[config.mk]
export PLATFORM = asap7
export DESIGN_NAME = bf_out_uart
export DESIGN_NICKNAME = d
export VERILOG_FILES = /design/src/rtl/bf_out_uart.sv
export SDC_FILE = /design/constraint.sdc
export NUM_CORES = 1
export LEC_CHECK = 0
export ABC_AREA = 0
export BUFFER_PORTS_ARGS = -buffer_cell BUFx2_ASAP7_75t_R
export CAP_MARGIN = 20
export CORE_UTILIZATION = 25
export CORNER = BC
export CTS_CLUSTER_SIZE = 12
export DETAILED_ROUTE_END_ITERATION = 8
export SYNTH_ARGS = -nofsm -noshare
export SYNTH_HDL_FRONTEND = slang
export SYNTH_SLANG_ARGS = --single-unit
[constraint.sdc]
# times in ps, capacitances in fF
create_clock -name clock -period 250 [get_ports clock]
set_clock_uncertainty 15 [all_clocks]
set_input_delay 50 -clock clock [delete_from_list [all_inputs] [get_ports clock]]
set_output_delay 50 -clock clock [all_outputs]
set_load 1 [all_outputs]
[src/rtl/bf_out_uart.sv]
// Byte FIFO in front of an 8N1 UART transmitter for the processor's '.' output.
// A write into an idle, empty block is popped on the next edge, with no bypass path.
module bf_out_uart #(
    parameter int CLKS_PER_BIT = 16,
    parameter int DEPTH        = 8
) (
    input  logic       clock,
    input  logic       reset,
    input  logic [7:0] out_data,
    input  logic       out_valid,
    output logic       out_ready,
    input  logic       clr_ovf,
    output logic       tx,
    output logic       busy,
    output logic [3:0] count,
    output logic       overflow
);

    localparam int AW = (DEPTH > 1) ? $clog2(DEPTH) : 1;

    localparam logic [1:0] IDLE  = 2'd0;
    localparam logic [1:0] START = 2'd1;
    localparam logic [1:0] DATA  = 2'd2;
    localparam logic [1:0] STOP  = 2'd3;

    localparam logic [7:0]    LAST_CNT = 8'(CLKS_PER_BIT - 1);
    localparam logic [3:0]    FULL_CNT = 4'(DEPTH);
    localparam logic [AW-1:0] LAST_PTR = AW'(DEPTH - 1);

    logic [7:0]    mem [DEPTH];
    logic [AW-1:0] wr_ptr;
    logic [AW-1:0] rd_ptr;
    logic [1:0]    state;
    logic [7:0]    bit_cnt;
    logic [2:0]    bit_idx;
    logic [7:0]    shift;

    logic full;
    logic bit_last;
    logic pop;
    logic wr_en;
    logic drop;

    assign full     = (count == FULL_CNT);
    assign bit_last = (bit_cnt == LAST_CNT);
    // A pop happens when the line is free: from IDLE, or on the last STOP cycle.
    assign pop      = (count != 4'd0) && ((state == IDLE) || (state == STOP && bit_last));
    assign wr_en    = out_valid && (!full || pop);
    assign drop     = out_valid && full && !pop;

    assign out_ready = (count < FULL_CNT);
    assign busy      = (state != IDLE);

    always_ff @(posedge clock) begin
        if (wr_en) begin
            mem[wr_ptr] <= out_data;
        end
    end

    always_ff @(posedge clock or posedge reset) begin
        if (reset) begin
            wr_ptr   <= '0;
            rd_ptr   <= '0;
            count    <= 4'd0;
            overflow <= 1'b0;
        end else begin
            if (wr_en) begin
                wr_ptr <= (wr_ptr == LAST_PTR) ? '0 : wr_ptr + 1'b1;
            end
            if (pop) begin
                rd_ptr <= (rd_ptr == LAST_PTR) ? '0 : rd_ptr + 1'b1;
            end
            case ({wr_en, pop})
                2'b10:   count <= count + 4'd1;
                2'b01:   count <= count - 4'd1;
                default: count <= count;
            endcase
            // A drop wins over a same-edge clear so no lost byte goes unreported.
            if (drop) begin
                overflow <= 1'b1;
            end else if (clr_ovf) begin
                overflow <= 1'b0;
            end
        end
    end

    // tx is loaded with the level of the state being entered, so it never glitches.
    always_ff @(posedge clock or posedge reset) begin
        if (reset) begin
            state   <= IDLE;
            bit_cnt <= 8'd0;
            bit_idx <= 3'd0;
            shift   <= 8'd0;
            tx      <= 1'b1;
        end else begin
            case (state)
                IDLE: begin
                    tx <= 1'b1;
                    if (pop) begin
                        shift   <= mem[rd_ptr];
                        bit_cnt <= 8'd0;
                        state   <= START;
                        tx      <= 1'b0;
                    end
                end
                START: begin
                    if (bit_last) begin
                        bit_cnt <= 8'd0;
                        bit_idx <= 3'd0;
                        state   <= DATA;
                        tx      <= shift[0];
                    end else begin
                        bit_cnt <= bit_cnt + 8'd1;
                    end
                end
                DATA: begin
                    if (bit_last) begin
                        bit_cnt <= 8'd0;
                        if (bit_idx == 3'd7) begin
                            state <= STOP;
                            tx    <= 1'b1;
                        end else begin
                            bit_idx <= bit_idx + 3'd1;
                            shift   <= {1'b0, shift[7:1]};
                            tx      <= shift[1];
                        end
                    end else begin
                        bit_cnt <= bit_cnt + 8'd1;
                    end
                end
                default: begin
                    if (bit_last) begin
                        bit_cnt <= 8'd0;
                        if (pop) begin
                            shift <= mem[rd_ptr];
                            state <= START;
                            tx    <= 1'b0;
                        end else begin
                            state <= IDLE;
                            tx    <= 1'b1;
                        end
                    end else begin
                        bit_cnt <= bit_cnt + 8'd1;
                    end
                end
            endcase
        end
    end

endmodule

# Yosys cells after proc, flatten, opt, wreduce, memory -nomap -nowiden
# Memories as Yosys holds them, arrays and structs flattened.
# Index checks and enable logic that the tools add are counted.
word_totals:
  regBits: 33
  ram_bits: 64
  mem_count: 1
  output_inout_bits: 8
  word_cells: 85
  input_bits: 12
classes:
  n_lt_le_gt_ge: 1
  addsub: 6
  n_bitwise: 1
  n_reduce_logical: 20
  n_eq_ne: 15
  n_mux: 32
mem_list:
  columns: ["memory", "depth", "width", "read_ports", "rd_ports_with_merged_regs", "wr", "line", "source"]
  rows:
  - ["mem", 8, 8, 1, 0, 1, "30", "logic [7:0] mem [DEPTH];"]
op_table:
  columns: ["operator", "count"]
  rows:
  - ["8-bit two-way mux", 7]
  - ["8-bit one-hot mux with 3 select lines", 1]
  - ["3-bit two-way mux", 5]
  - ["1-bit two-way mux", 10]
  - ["2-bit two-way mux", 5]
  - ["2-bit inequality test, second input constant", 5]
  - ["2-bit nonzero test", 5]
  - ["3-bit by 1-bit adder with 3-bit output, second input constant", 3]
  - ["3-bit == test, second input constant", 3]
  - ["8-bit by 1-bit adder with 8-bit output, second input constant", 1]
  - ["8-bit by 4-bit == test with 1-bit output, second input constant", 1]
  - ["4-bit one-hot mux with 2 select lines", 1]
  - ["4-bit AND reduction", 2]
  - ["2-bit == test, second input constant", 3]
  - ["2-bit one-hot mux with 3 select lines", 1]
  - ["3-bit one-hot mux with 2 select lines", 1]
  - ["1-bit logical AND", 5]
  - ["5-bit AND reduction", 1]
  - ["4-bit by 1-bit adder with 4-bit output, second input constant", 1]
  - ["2-bit by 1-bit == test with 1-bit output, second input constant", 2]
  - ["4-bit == test, second input constant", 1]
  - ["4-bit less-than comparator, second input constant", 1]
  - ["4-bit nonzero test", 1]
  - ["4-bit by 1-bit subtractor with 4-bit output, second input constant", 1]
  - ["6 further kinds", 8]

# Logic depth before layout (Yosys ltp)
# Gate-level depths: netlist of the first run.
logic_depth:
  ltp_word: 8
  mapped_depth: 10
  ltp_nobuf: 8

# Worst setup path before layout of the first run
# Ideal clock, no wire load.
synth_path:
  path_type: "register to register"
  from: "register state[1]"
  to: "register count[2]"
  setup_ps: 14.7
  path_stages_with_launch: 11
  slack_ps: 0.4
  t_required_ps: 220.3
  period_less_slack_ps: 249.6
  path_buffers: 2
  arrival_time_ps: 219.9
  cell_sequence: "DFFASRHQNx1 -> BUFx6f -> AND2x4 -> INVx2 -> AOI21x1 -> AND3x1 -> BUFx2 -> FAx1 -> AND2x2 -> AO32x1 -> XNOR2x2"
synth_between:
  elab_chain_cells: 8
  word_cells_on_any_way: 11
  cone_classes: "eq/ne: 3; mux: 1; reduce/logical: 7"
synth_rtl:
  columns: ["item", "line", "source"]
  rows:
  - ["start: declaration", "33", "logic [1:0] state;"]
  - ["start signal: assignment", "90", "state <= IDLE;"]
  - ["start signal: assignment", "102", "state <= START;"]
  - ["start signal: assignment", "110", "state <= DATA;"]
  - ["2-bit == test", "47", "assign pop = (count != 4'd0) && ((state == IDLE) || (state == STOP && bit_last));"]
  - ["1-bit logical AND", "47", null]
  - ["1-bit logical OR (*)", "47", null]
  - ["1-bit logical AND (*)", "47", null]
  - ["1-bit logical OR", "48", "assign wr_en = out_valid && (!full || pop);"]
  - ["1-bit logical AND", "48", null]
  - ["2-bit by 1-bit == test with 1-bit output / 2-bit == test (equally long branches)", "73", "case ({wr_en, pop})"]
  - ["4-bit one-hot mux with 2 select lines / 2-bit nonzero test (equally long branches)", null, null]
  - ["end signal: assignment", "74", "2'b10: count <= count + 4'd1;"]
  - ["end signal: assignment", "75", "2'b01: count <= count - 4'd1;"]
  - ["end signal: assignment", "76", "default: count <= count;"]
  - ["end: declaration", "15", "output logic [3:0] count,"]
# Every way passes the cells marked *; elsewhere a longest branch is shown, timed or not.
# A chain may end at the register's enable or synchronous reset.

# Final worst setup path of the first run
layout_path:
  from: "register state[1]"
  to: "output busy"
layout_between:
  elab_chain_cells: 1
layout_rtl:
  columns: ["item", "line", "source"]
  rows:
  - ["2-bit nonzero test", "52", "assign busy = (state != IDLE);"]
  - ["end: declaration", "14", "output logic busy,"]
# No other way between the ends.

==> results of run 1 <==
==> Yosys cell counts, types with 8 or more instances <==
library cell	number
INVx1	89
AND3x1	84
DFFHQNx1	64
NAND2x1	45
AO21x2	41
OA211x2	36
AO21x1	35
BUFx2	33
DFFASRHQNx1	33
OR3x1	27
NOR2x1	11
XNOR2x2	9
AND4x1	8
==> registers in the layout, summed over array words and instances, names as in the netlist <==
register  count
overflow      1
mem          64
shift         8
rd_ptr        3
state         2
bit_cnt       8
wr_ptr        3
tx            1
count         4
bit_idx       3
==> repair_timing <==
action	CTS	global route
setup endpoints to repair	0	1
resized for setup	0	0
hold buffers	4	0
setup buffers	0	1
endpoints found under the hold margin	9	0
==> worst max-delay path by stage <==
stage                                 from                endpoint  slack [ps]  depth (start not counted)
floorplan             state[1]$_DFFE_PP0P_    count[2]$_DFFE_PP0P_         0.4                         10
global placement    bit_cnt[1]$_DFFE_PP0P_  bit_idx[1]$_DFFE_PP0P_          16                          6
detailed placement    count[0]$_DFFE_PP0P_     mem[4][0]$_DFFE_PP_          14                          6
CTS                   state[0]$_DFFE_PP0P_                    busy           3                          4
global route          state[1]$_DFFE_PP0P_                    busy           2                          4
finish                state[1]$_DFFE_PP0P_                    busy           9                          4
==> layout make-up <==
| type | count | area, um^2 | area share (%) |
|---|---|---|---|
| clock buffers | 10 | 0.991 | 1.20 |
| clock inverters | 5 | 0.729 | 0.885 |
| inverters | 90 | 3.95 | 4.80 |
| multi-input cells | 352 | 35.9 | 43.5 |
| flip-flops and latches | 97 | 31.2 | 37.8 |
| well taps | 128 | 3.73 | 4.53 |
| tie cells | 33 | 1.44 | 1.75 |
| repair buffers | 50 | 4.51 | 5.47 |
==> tightest hold or removal path: stages <==
cell and delay (ps):
BUFx2 12, INVx1 10, OAI22x1 7, BUFx2 12
==> per-layer routing <==
metal	wire, um	vias up	track usage, %
M5	23	2	1.13
M4	96	20	1.23
M7	0	-	0
M3	690	194	8.77
M6	0	0	0
M2	650	2759	12.0
M1	-	2017	-
==> cells by family after synthesis <==
group / after synthesis / synth area share (%)
buffers and inverters: 134 / 11.3
AND/OR/NAND/NOR: 198 / 23.9
AO/OA/AOI/OAI: 143 / 21.1
other: 1 / 0.0579
adder cells (fa/ha/maj): 1 / 0.270
flip-flops: 97 / 41.2
XOR/XNOR: 10 / 2.14
==> per-stage QoR <==
step | power (W) | instances | setup WS [ps] | util [%] | hold WS, ps
finish | 0.00205 | 765 | 9.28 | 27.5 | 12.2
global route | 0.00212 | 765 | 2.34 | 27.5 | 11.3
CTS | 0.00206 | 764 | 3.44 | 27.5 | 10.7
detailed placement | 0.00174 | 745 | 13.7 | 26.8 | 24.0
global placement | 0.00174 | 745 | 16.0 | 26.8 | 23.3
floorplan | 0.00169 | 616 | 0.441 | - | 22.0
==> power by group through the flow <==
stage | Combinational, W | Clock (W) | Sequential, W
after floorplan | 0.000674 | 0 | 0.00102
after global placement | 0.000709 | 0 | 0.00103
after detailed placement | 0.000712 | 0 | 0.00103
after CTS | 0.000718 | 0.000330 | 0.00101
after global routing | 0.000753 | 0.000345 | 0.00102
final | 0.000717 | 0.000325 | 0.00101
==> results.cfg, run 1 <==
[outcome]
status = completed

[min_path]
min_path_cells = 4
hold_class = input pin to register
hold_path_end = overflow$_DFFE_PP0P_
hp-start = out_valid

[layout]
drive_above_1_share_pct = 28.3
fin_nets = 646
final_cell_area_um2 = 82.4
final_common_cell = INVx1
area_growth_pct = 8.99
fillers = 1352
final_cell_mix = INVx1, AND3x1, DFFHQNx1
antenna_cells = 0

[global_routing]
grt_use_total_pct = 4.73
grt_start_max_net_pins = 67
first_global_vias = 4460
grt_pass1_wl_mm = 2.29
gr-total-overflow = 0

[logic_synthesis]
post_synth_instance_area_um2 = 75.6
ys_top_cells_by_area = DFFHQNx1, DFFASRHQNx1, AND3x1, OA211x2, AO21x2
postSynthCellCount = 584
yosys.area.top_type_share_pct = 24.7
ys_types = 38
synth-seq-cells = 97
ys.flop_type = DFFHQNx1
syn_area_per_cell_um2 = 0.129
yosys.area.top_type = DFFHQNx1
ys_seq_area_share_pct = 41.2
synthArstFlopShare_pct = 34.0
yosys_warnings = 1

[clocking]
clk_latency_ps = 52
cts-htree-levels = 3
cts_buffer_depth = 2
cts_root_buffer = BUFx4
cts_buffers = 9
path_clk_slew_ps = 21
cts_tree = done
cts.sinks = 97

[power]
pwr_density_cell_mw_per_mm2 = 24900
seq_power_share_pct = 49.2
p_switching_w = 0.000676
combPwrFrac_pct = 35.0
p_leak_nw = 49.7
pwr-share-clk_pct = 15.9
internal-power_w = 0.00138
peakVddDrop_uv = 4810
p_sw_share_pct = 32.9

[floorplanning]
core_um2 = 300
chipHeight_um = 19.4
die_area_um2 = 376
die-width_um = 19.4
fp-row-count = 64
start_util_pct = 25.2
ioPinCount = 20

[drt]
drt_first_pass_iters = 4
via_per_inst = 6.53
wl_per_cell_um = 1.91
drt-initial-drc-count = 158
drt_wl_total_mm = 1.46
drc = 0
antenna_left = 0
dr_total_vias = 4992

[setup_path]
crit_path_end_kind = output pin
critPathSlowestCell = DFFASRHQNx1
required_ps = 185
worstPathArrival_ps = 176
regToRegSetupSlack_ps = 11
ff2ff_path_depth = 6
critPathBufInv = 3
crit_family = flip-flops
crit_path_start_kind = register
path_cells = AND2x4 > INVx2 > BUFx3 > BUFx2
r2r_end = count[2]$_DFFE_PP0P_
max_stage_delay_ps = 50
path_class = register to output pin
path_max_fanout = 13
reg2reg_from = bit_cnt[1]$_DFFE_PP0P_

[timing]
finalCritPeriodShare_pct = 96.3
slew-limit-headroom_pct = 72.4
worstMarginPinSlew_ps = 88.2
final-max-slew-violation-count = 0
rsz0062_at_grt = false
period_minus_slack_ps = 241
setup_violations = 0
fmax_mhz = 4150
finalHoldViolations = 0
setup-tns-final_ps = 0

[place]
hpwl_mm = 1.01
place_area_um2 = 80.3
io_buffers = 19
gp_congestion = 0.530

[run]
drv_cap = 0
(Power assumes the default switching activity.)
==> run 2: changes to the inputs <==
--- a/config.mk
+++ b/config.mk
@@ -8,7 +8,7 @@
 export ABC_AREA = 0
 export BUFFER_PORTS_ARGS = -buffer_cell BUFx2_ASAP7_75t_R
 export CAP_MARGIN = 20
-export CORE_UTILIZATION = 25
+export CORE_UTILIZATION = 40
 export CORNER = BC
 export CTS_CLUSTER_SIZE = 12
 export DETAILED_ROUTE_END_ITERATION = 8
==> constraint.sdc (replaced) <==
# times in ps, capacitances in fF
create_clock -name clock -period 195 [get_ports clock]
set_clock_uncertainty 15 [all_clocks]
set_input_delay 39 -clock clock [delete_from_list [all_inputs] [get_ports clock]]
set_output_delay 39 -clock clock [all_outputs]
set_load 1 [all_outputs]
==> run 2 against run 1 <==
Against the previous run: the flow now finishes with violations (setup timing); count of clock-buffer cells in the layout rose by 1; final area rose by 11%; critical path depth rose by 5; wire length rose by 9.4%; register-to-register slack got worse by 41 ps; utilization rose by 22 points; total power rose by 44%; global-route usage rose by 3.3 points; final cell count rose by 5.9%; die area fell by 34%; combinational power rose by 65%; clock power rose by 55%; critical path type is now register to register; critical endpoint is now mem[2][6]$_DFFE_PP_; largest power group unchanged.
==> results.cfg, run 2 (synthesis gave the netlist of run 1 again) <==
[layout]
area_growth_pct = 20.7
final_cell_mix = INVx1, AND3x1, DFFHQNx1
largestRegisters = mem x64, bit_cnt x8, shift x8
fillers = 958
fin_nets = 718
largest_reg_flops = 64
final_common_cell = INVx1
antenna_cells = 0
multi_input_area_um2 = 37.2
drive_above_1_share_pct = 38.3
seq_area_um2 = 31.2
top_register = mem
final_util_pct = 49.3

[drt]
drt_first_pass_iters = 3
dr_total_vias = 5517
drt-initial-drc-count = 103
via_per_inst = 6.81
drt_wl_total_mm = 1.60
wl_per_cell_um = 1.97
drc = 0
antenna_left = 0

[clocking]
cts_tree = done
cts.sinks = 97
clk_latency_ps = 53
cts_root_buffer = BUFx4
cts_buffer_depth = 2
path_clk_slew_ps = 29
cts_buffers = 9
cts-htree-levels = 3

[min_path]
hold_path_end = mem[0][5]$_DFFE_PP_
hp-start = out_data[5]
min_path_cells = 3
hold_class = input pin to register

[power]
p_leak_nw = 62.5
pwr_density_cell_mw_per_mm2 = 32400
peakVddDrop_uv = 9370

[place]
io_buffers = 19
hpwl_mm = 1.07
gp_congestion = 0.560

[setup_path]
path_max_fanout = 8
r2r_end = mem[2][6]$_DFFE_PP_
regToRegSetupSlack_ps = -30
reg2reg_from = state[1]$_DFFE_PP0P_
crit_path_start_kind = register
required_ps = 223
path_class = register to register
ff2ff_path_depth = 9
worstPathArrival_ps = 254
crit_path_end_kind = register

[timing]
worstMarginPinSlew_ps = 66.0
fmax_mhz = 4440
finalCritPeriodShare_pct = 115
rsz0062_at_grt = true
slew-limit-headroom_pct = 79.4
holdWs_ps = 0.866
fin_ws_ps = -30.2
period_minus_slack_ps = 225
finalHoldViolations = 0
setup_violations = 92
final-max-slew-violation-count = 0

[outcome]
status = finished, violations left
violations = setup timing

[floorplanning]
die_area_um2 = 248
fp-row-count = 50
chipHeight_um = 15.7
start_util_pct = 40.8
ioPinCount = 20
die-width_um = 15.7
core_um2 = 185

[global_routing]
first_global_vias = 5079
grt_use_total_pct = 8.02
gr-total-overflow = 0
grt_pass1_wl_mm = 2.51
grt_start_max_net_pins = 28

[run]
drv_cap = 0
[run 2: worst max path at each step]
stage          slack, ps                    from              endpoint  cells past startpoint
2_1_floorplan        -50    state[0]$_DFFE_PP0P_  count[2]$_DFFE_PP0P_                     10
3_3_place_gp         -36    state[1]$_DFFE_PP0P_   mem[4][5]$_DFFE_PP_                      8
3_5_place_dp         -40    state[1]$_DFFE_PP0P_   mem[4][4]$_DFFE_PP_                      8
4_1_cts              -29  bit_cnt[4]$_DFFE_PP0P_  count[2]$_DFFE_PP0P_                      7
5_1_grt              -36    state[1]$_DFFE_PP0P_   mem[0][2]$_DFFE_PP_                      8
6_report             -30    state[1]$_DFFE_PP0P_   mem[2][6]$_DFFE_PP_                      9
[run 2: layout make-up]
type	instances	share of cell area [%]
tie	33	1.58
clock inverter	5	0.847
inverter	90	4.49
sequential	97	34.2
multi-input combinational	354	40.8
tap	100	3.20
timing repair buffer	120	13.3
clock buffer	11	1.57
[run 2: layer usage]
layer	routed length, um	global-route usage, %
M2	628	17.6
M6	0	0
M4	98	1.71
M3	836	17.3
M7	0	0
M5	35	2.17
[run 2: repair_timing]
item	in CTS	in global routing
cloned	8	0
pin swaps	54	12
hold endpoints to repair	7	7
endpoints found under the setup margin	91	95
hold buffers	6	5
gates resized for setup	51	14
setup buffers	18	8
[run 2: worst max-delay path, stage by stage, from the launching register on]
cell,delay [ps]
DFFASRHQNx1,53
AND2x4,21
INVx4,6
AOI21x1,11
BUFx3,19
AO21x2,29
BUFx6f,20
NAND2x2,9
BUFx6f,16
AO21x2,15
[run 2: power breakdown]
group | internal [W] | switching, W | total, W
Sequential | 0.00114 | 0.000137 | 0.00127
Combinational | 0.000660 | 0.000520 | 0.00118
Clock | 0.000210 | 0.000294 | 0.000504
[run 2: per-stage QoR]
step / total power [W] / setup slack [ps] / setup TNS, ps / std cells / instance area [um^2]
finish: 0.00296 / -30.2 / -2039 / 810 / 91.2
global route: 0.00304 / -36.4 / -2587 / 810 / 91.2
CTS: 0.00291 / -29.2 / -1934 / 800 / 90.0
detailed placement: 0.00232 / -39.9 / -2396 / 755 / 83.3
global placement: 0.00231 / -35.9 / -2165 / 755 / 83.3
floorplan: 0.00218 / -49.5 / -1770 / 616 / 77.3
==> run 3: changes to the inputs <==
--- a/config.mk
+++ b/config.mk
@@ -12,6 +12,7 @@
 export CORNER = BC
 export CTS_CLUSTER_SIZE = 12
 export DETAILED_ROUTE_END_ITERATION = 8
+export HOLD_SLACK_MARGIN = 5.0
 export SYNTH_ARGS = -nofsm -noshare
 export SYNTH_HDL_FRONTEND = slang
 export SYNTH_SLANG_ARGS = --single-unit
==> constraint.sdc (replaced) <==
# times in ps, capacitances in fF
create_clock -name clock -period 195 [get_ports clock]
set_clock_uncertainty 15 [all_clocks]
set_input_delay 19.5 -clock clock [delete_from_list [all_inputs] [get_ports clock]]
set_output_delay 19.5 -clock clock [all_outputs]
set_load 1 [all_outputs]
==> run 3 against run 2 <==
Against the previous run: the flow still finishes with violations (setup timing); final area is 1.5% lower; clock power is 3% lower; largest cell class unchanged; critical path type unchanged; worst setup slack better by 1.2 ps; fmax is 0.52% higher; highest routed layer unchanged.
==> results.cfg, run 3 (synthesis gave the netlist of run 1 again) <==
[layout]
largestRegisters = mem x64, bit_cnt x8, shift x8
antenna_cells = 0
final_common_cell = INVx1
drive_above_1_share_pct = 37.8
final_cell_mix = INVx1, AND3x1, DFFHQNx1
top_register = mem
area_growth_pct = 19.0
largest_reg_flops = 64
fin_nets = 722

[setup_path]
ff2ff_path_depth = 9
worstPathArrival_ps = 251
reg2reg_from = state[1]$_DFFE_PP0P_
required_ps = 222
regToRegSetupSlack_ps = -29
path_class = register to register
crit_path_end_kind = register
crit_start = state[1]$_DFFE_PP0P_
path_max_fanout = 8
crit_path_start_kind = register
endpoint = mem[2][4]$_DFFE_PP_
r2r_end = mem[2][4]$_DFFE_PP_

[outcome]
violations = setup timing
status = finished, violations left

[drt]
drc = 0
via_per_inst = 6.79
antenna_left = 0
wl_m4_um = 96
dr_total_vias = 5525
wl_m2_um = 635
drt-initial-drc-count = 109
drt_first_pass_iters = 4
drt_wl_total_mm = 1.57
wl_m3_um = 815
wl_per_cell_um = 1.93

[timing]
worstMarginPinSlew_ps = 84.5
finalCritPeriodShare_pct = 115
fmax_mhz = 4460
slew-limit-headroom_pct = 73.6
final-max-slew-violation-count = 0
setup-tns-final_ps = -2021
rsz0062_at_grt = true
period_minus_slack_ps = 224
fin_ws_ps = -29.0
finalHoldViolations = 0
setup_violations = 88

[place]
io_buffers = 19
hpwl_mm = 1.07
gp_congestion = 0.555

[min_path]
hold_class = input pin to register

[power]
pwr_density_cell_mw_per_mm2 = 31600
totalPowerFinal_w = 0.00284
peakVddDrop_uv = 7440
p_leak_nw = 61.0

[global_routing]
first_global_vias = 5217
grt_start_max_net_pins = 34
grt_pass1_wl_mm = 2.54
grt_use_total_pct = 8.01
gr-total-overflow = 0

[clocking]
cts_root_buffer = BUFx4
cts_buffer_depth = 2
cts_buffers = 9
cts.sinks = 97
cts-htree-levels = 3
clk_latency_ps = 51
cts_tree = done
path_clk_slew_ps = 24

[run]
drv_cap = 0

[floorplanning]
ioPinCount = 20
fp-row-count = 50
chipHeight_um = 15.7
die-width_um = 15.7
core_um2 = 185
die_area_um2 = 248
start_util_pct = 40.8
run 3: layer usage:
metal / GRT usage (%) / vias to the layer above / share of wire [%]
M1: - / 2172 / -
M2: 18.2 / 3074 / 40
M3: 17.2 / 254 / 52
M4: 1.41 / 25 / 6.1
M5: 1.91 / 0 / 1.7
M6: 0 / 0 / 0
M7: 0 / - / 0
run 3: cell type report:
type,count,area [um^2]
Tie cell,33,1.44
Tap cell,100,2.92
Fill cell,962,95.3
Sequential cell,97,31.2
Clock buffer,11,1.43
Multi-Input combinational cell,353,36.7
Inverter,90,4.02
Timing Repair Buffer,125,11.8
Clock inverter,5,0.467
run 3: worst min-delay path by stage:
stage	to	cells after the start	slack, ps	startpoint
4_1_cts	mem[6][4]$_DFFE_PP_	5	7	out_data[4]
5_1_grt	mem[0][3]$_DFFE_PP_	5	7	out_data[3]
3_5_place_dp	overflow$_DFFE_PP0P_	2	11	clr_ovf
6_report	mem[0][3]$_DFFE_PP_	5	8	out_data[3]
2_1_floorplan	overflow$_DFFE_PP0P_	1	-1	clr_ovf
3_3_place_gp	overflow$_DFFE_PP0P_	2	11	clr_ovf
run 3: worst max-delay path: stages (launching register included):
cell and delay [ps]:
DFFASRHQNx1 54, AND2x4 21, INVx4 5, AOI21x1 10, BUFx3 18, AO21x2 28, BUFx6f 20, NAND2x2 9
BUFx6f 16, AO21x2 15
run 3: report_power, final:
group / internal [W] / switching (W) / leakage, nW
Combinational: 0.000586 / 0.000494 / 45.8
Sequential: 0.00114 / 0.000136 / 13.6
Clock: 0.000205 / 0.000283 / 1.54
run 3: timing repair:
action / in CTS / in global routing
hold buffers: 27 / 0
pin swaps: 39 / 12
endpoints found under the setup margin: 89 / 92
setup buffers: 14 / 1
resized for setup: 28 / 9
cloned: 4 / 0
hold endpoints to repair: 102 / 0
run 3: stage by stage:
| step | cell area [um^2] | std cells | utilization, % | hold WS, ps | setup WS (ps) |
|---|---|---|---|---|---|
| after global routing | 89.9 | 814 | 48.6 | 6.55 | -34.0 |
| final | 89.9 | 814 | 48.6 | 7.51 | -29.0 |
| after floorplan | 77.3 | 616 | - | -1.39 | -49.5 |
| after detailed placement | 83.2 | 754 | 44.9 | 11.1 | -39.2 |
| after global placement | 83.2 | 754 | 44.9 | 11.0 | -35.6 |
| after CTS | 89.7 | 814 | 48.4 | 6.58 | -26.7 |
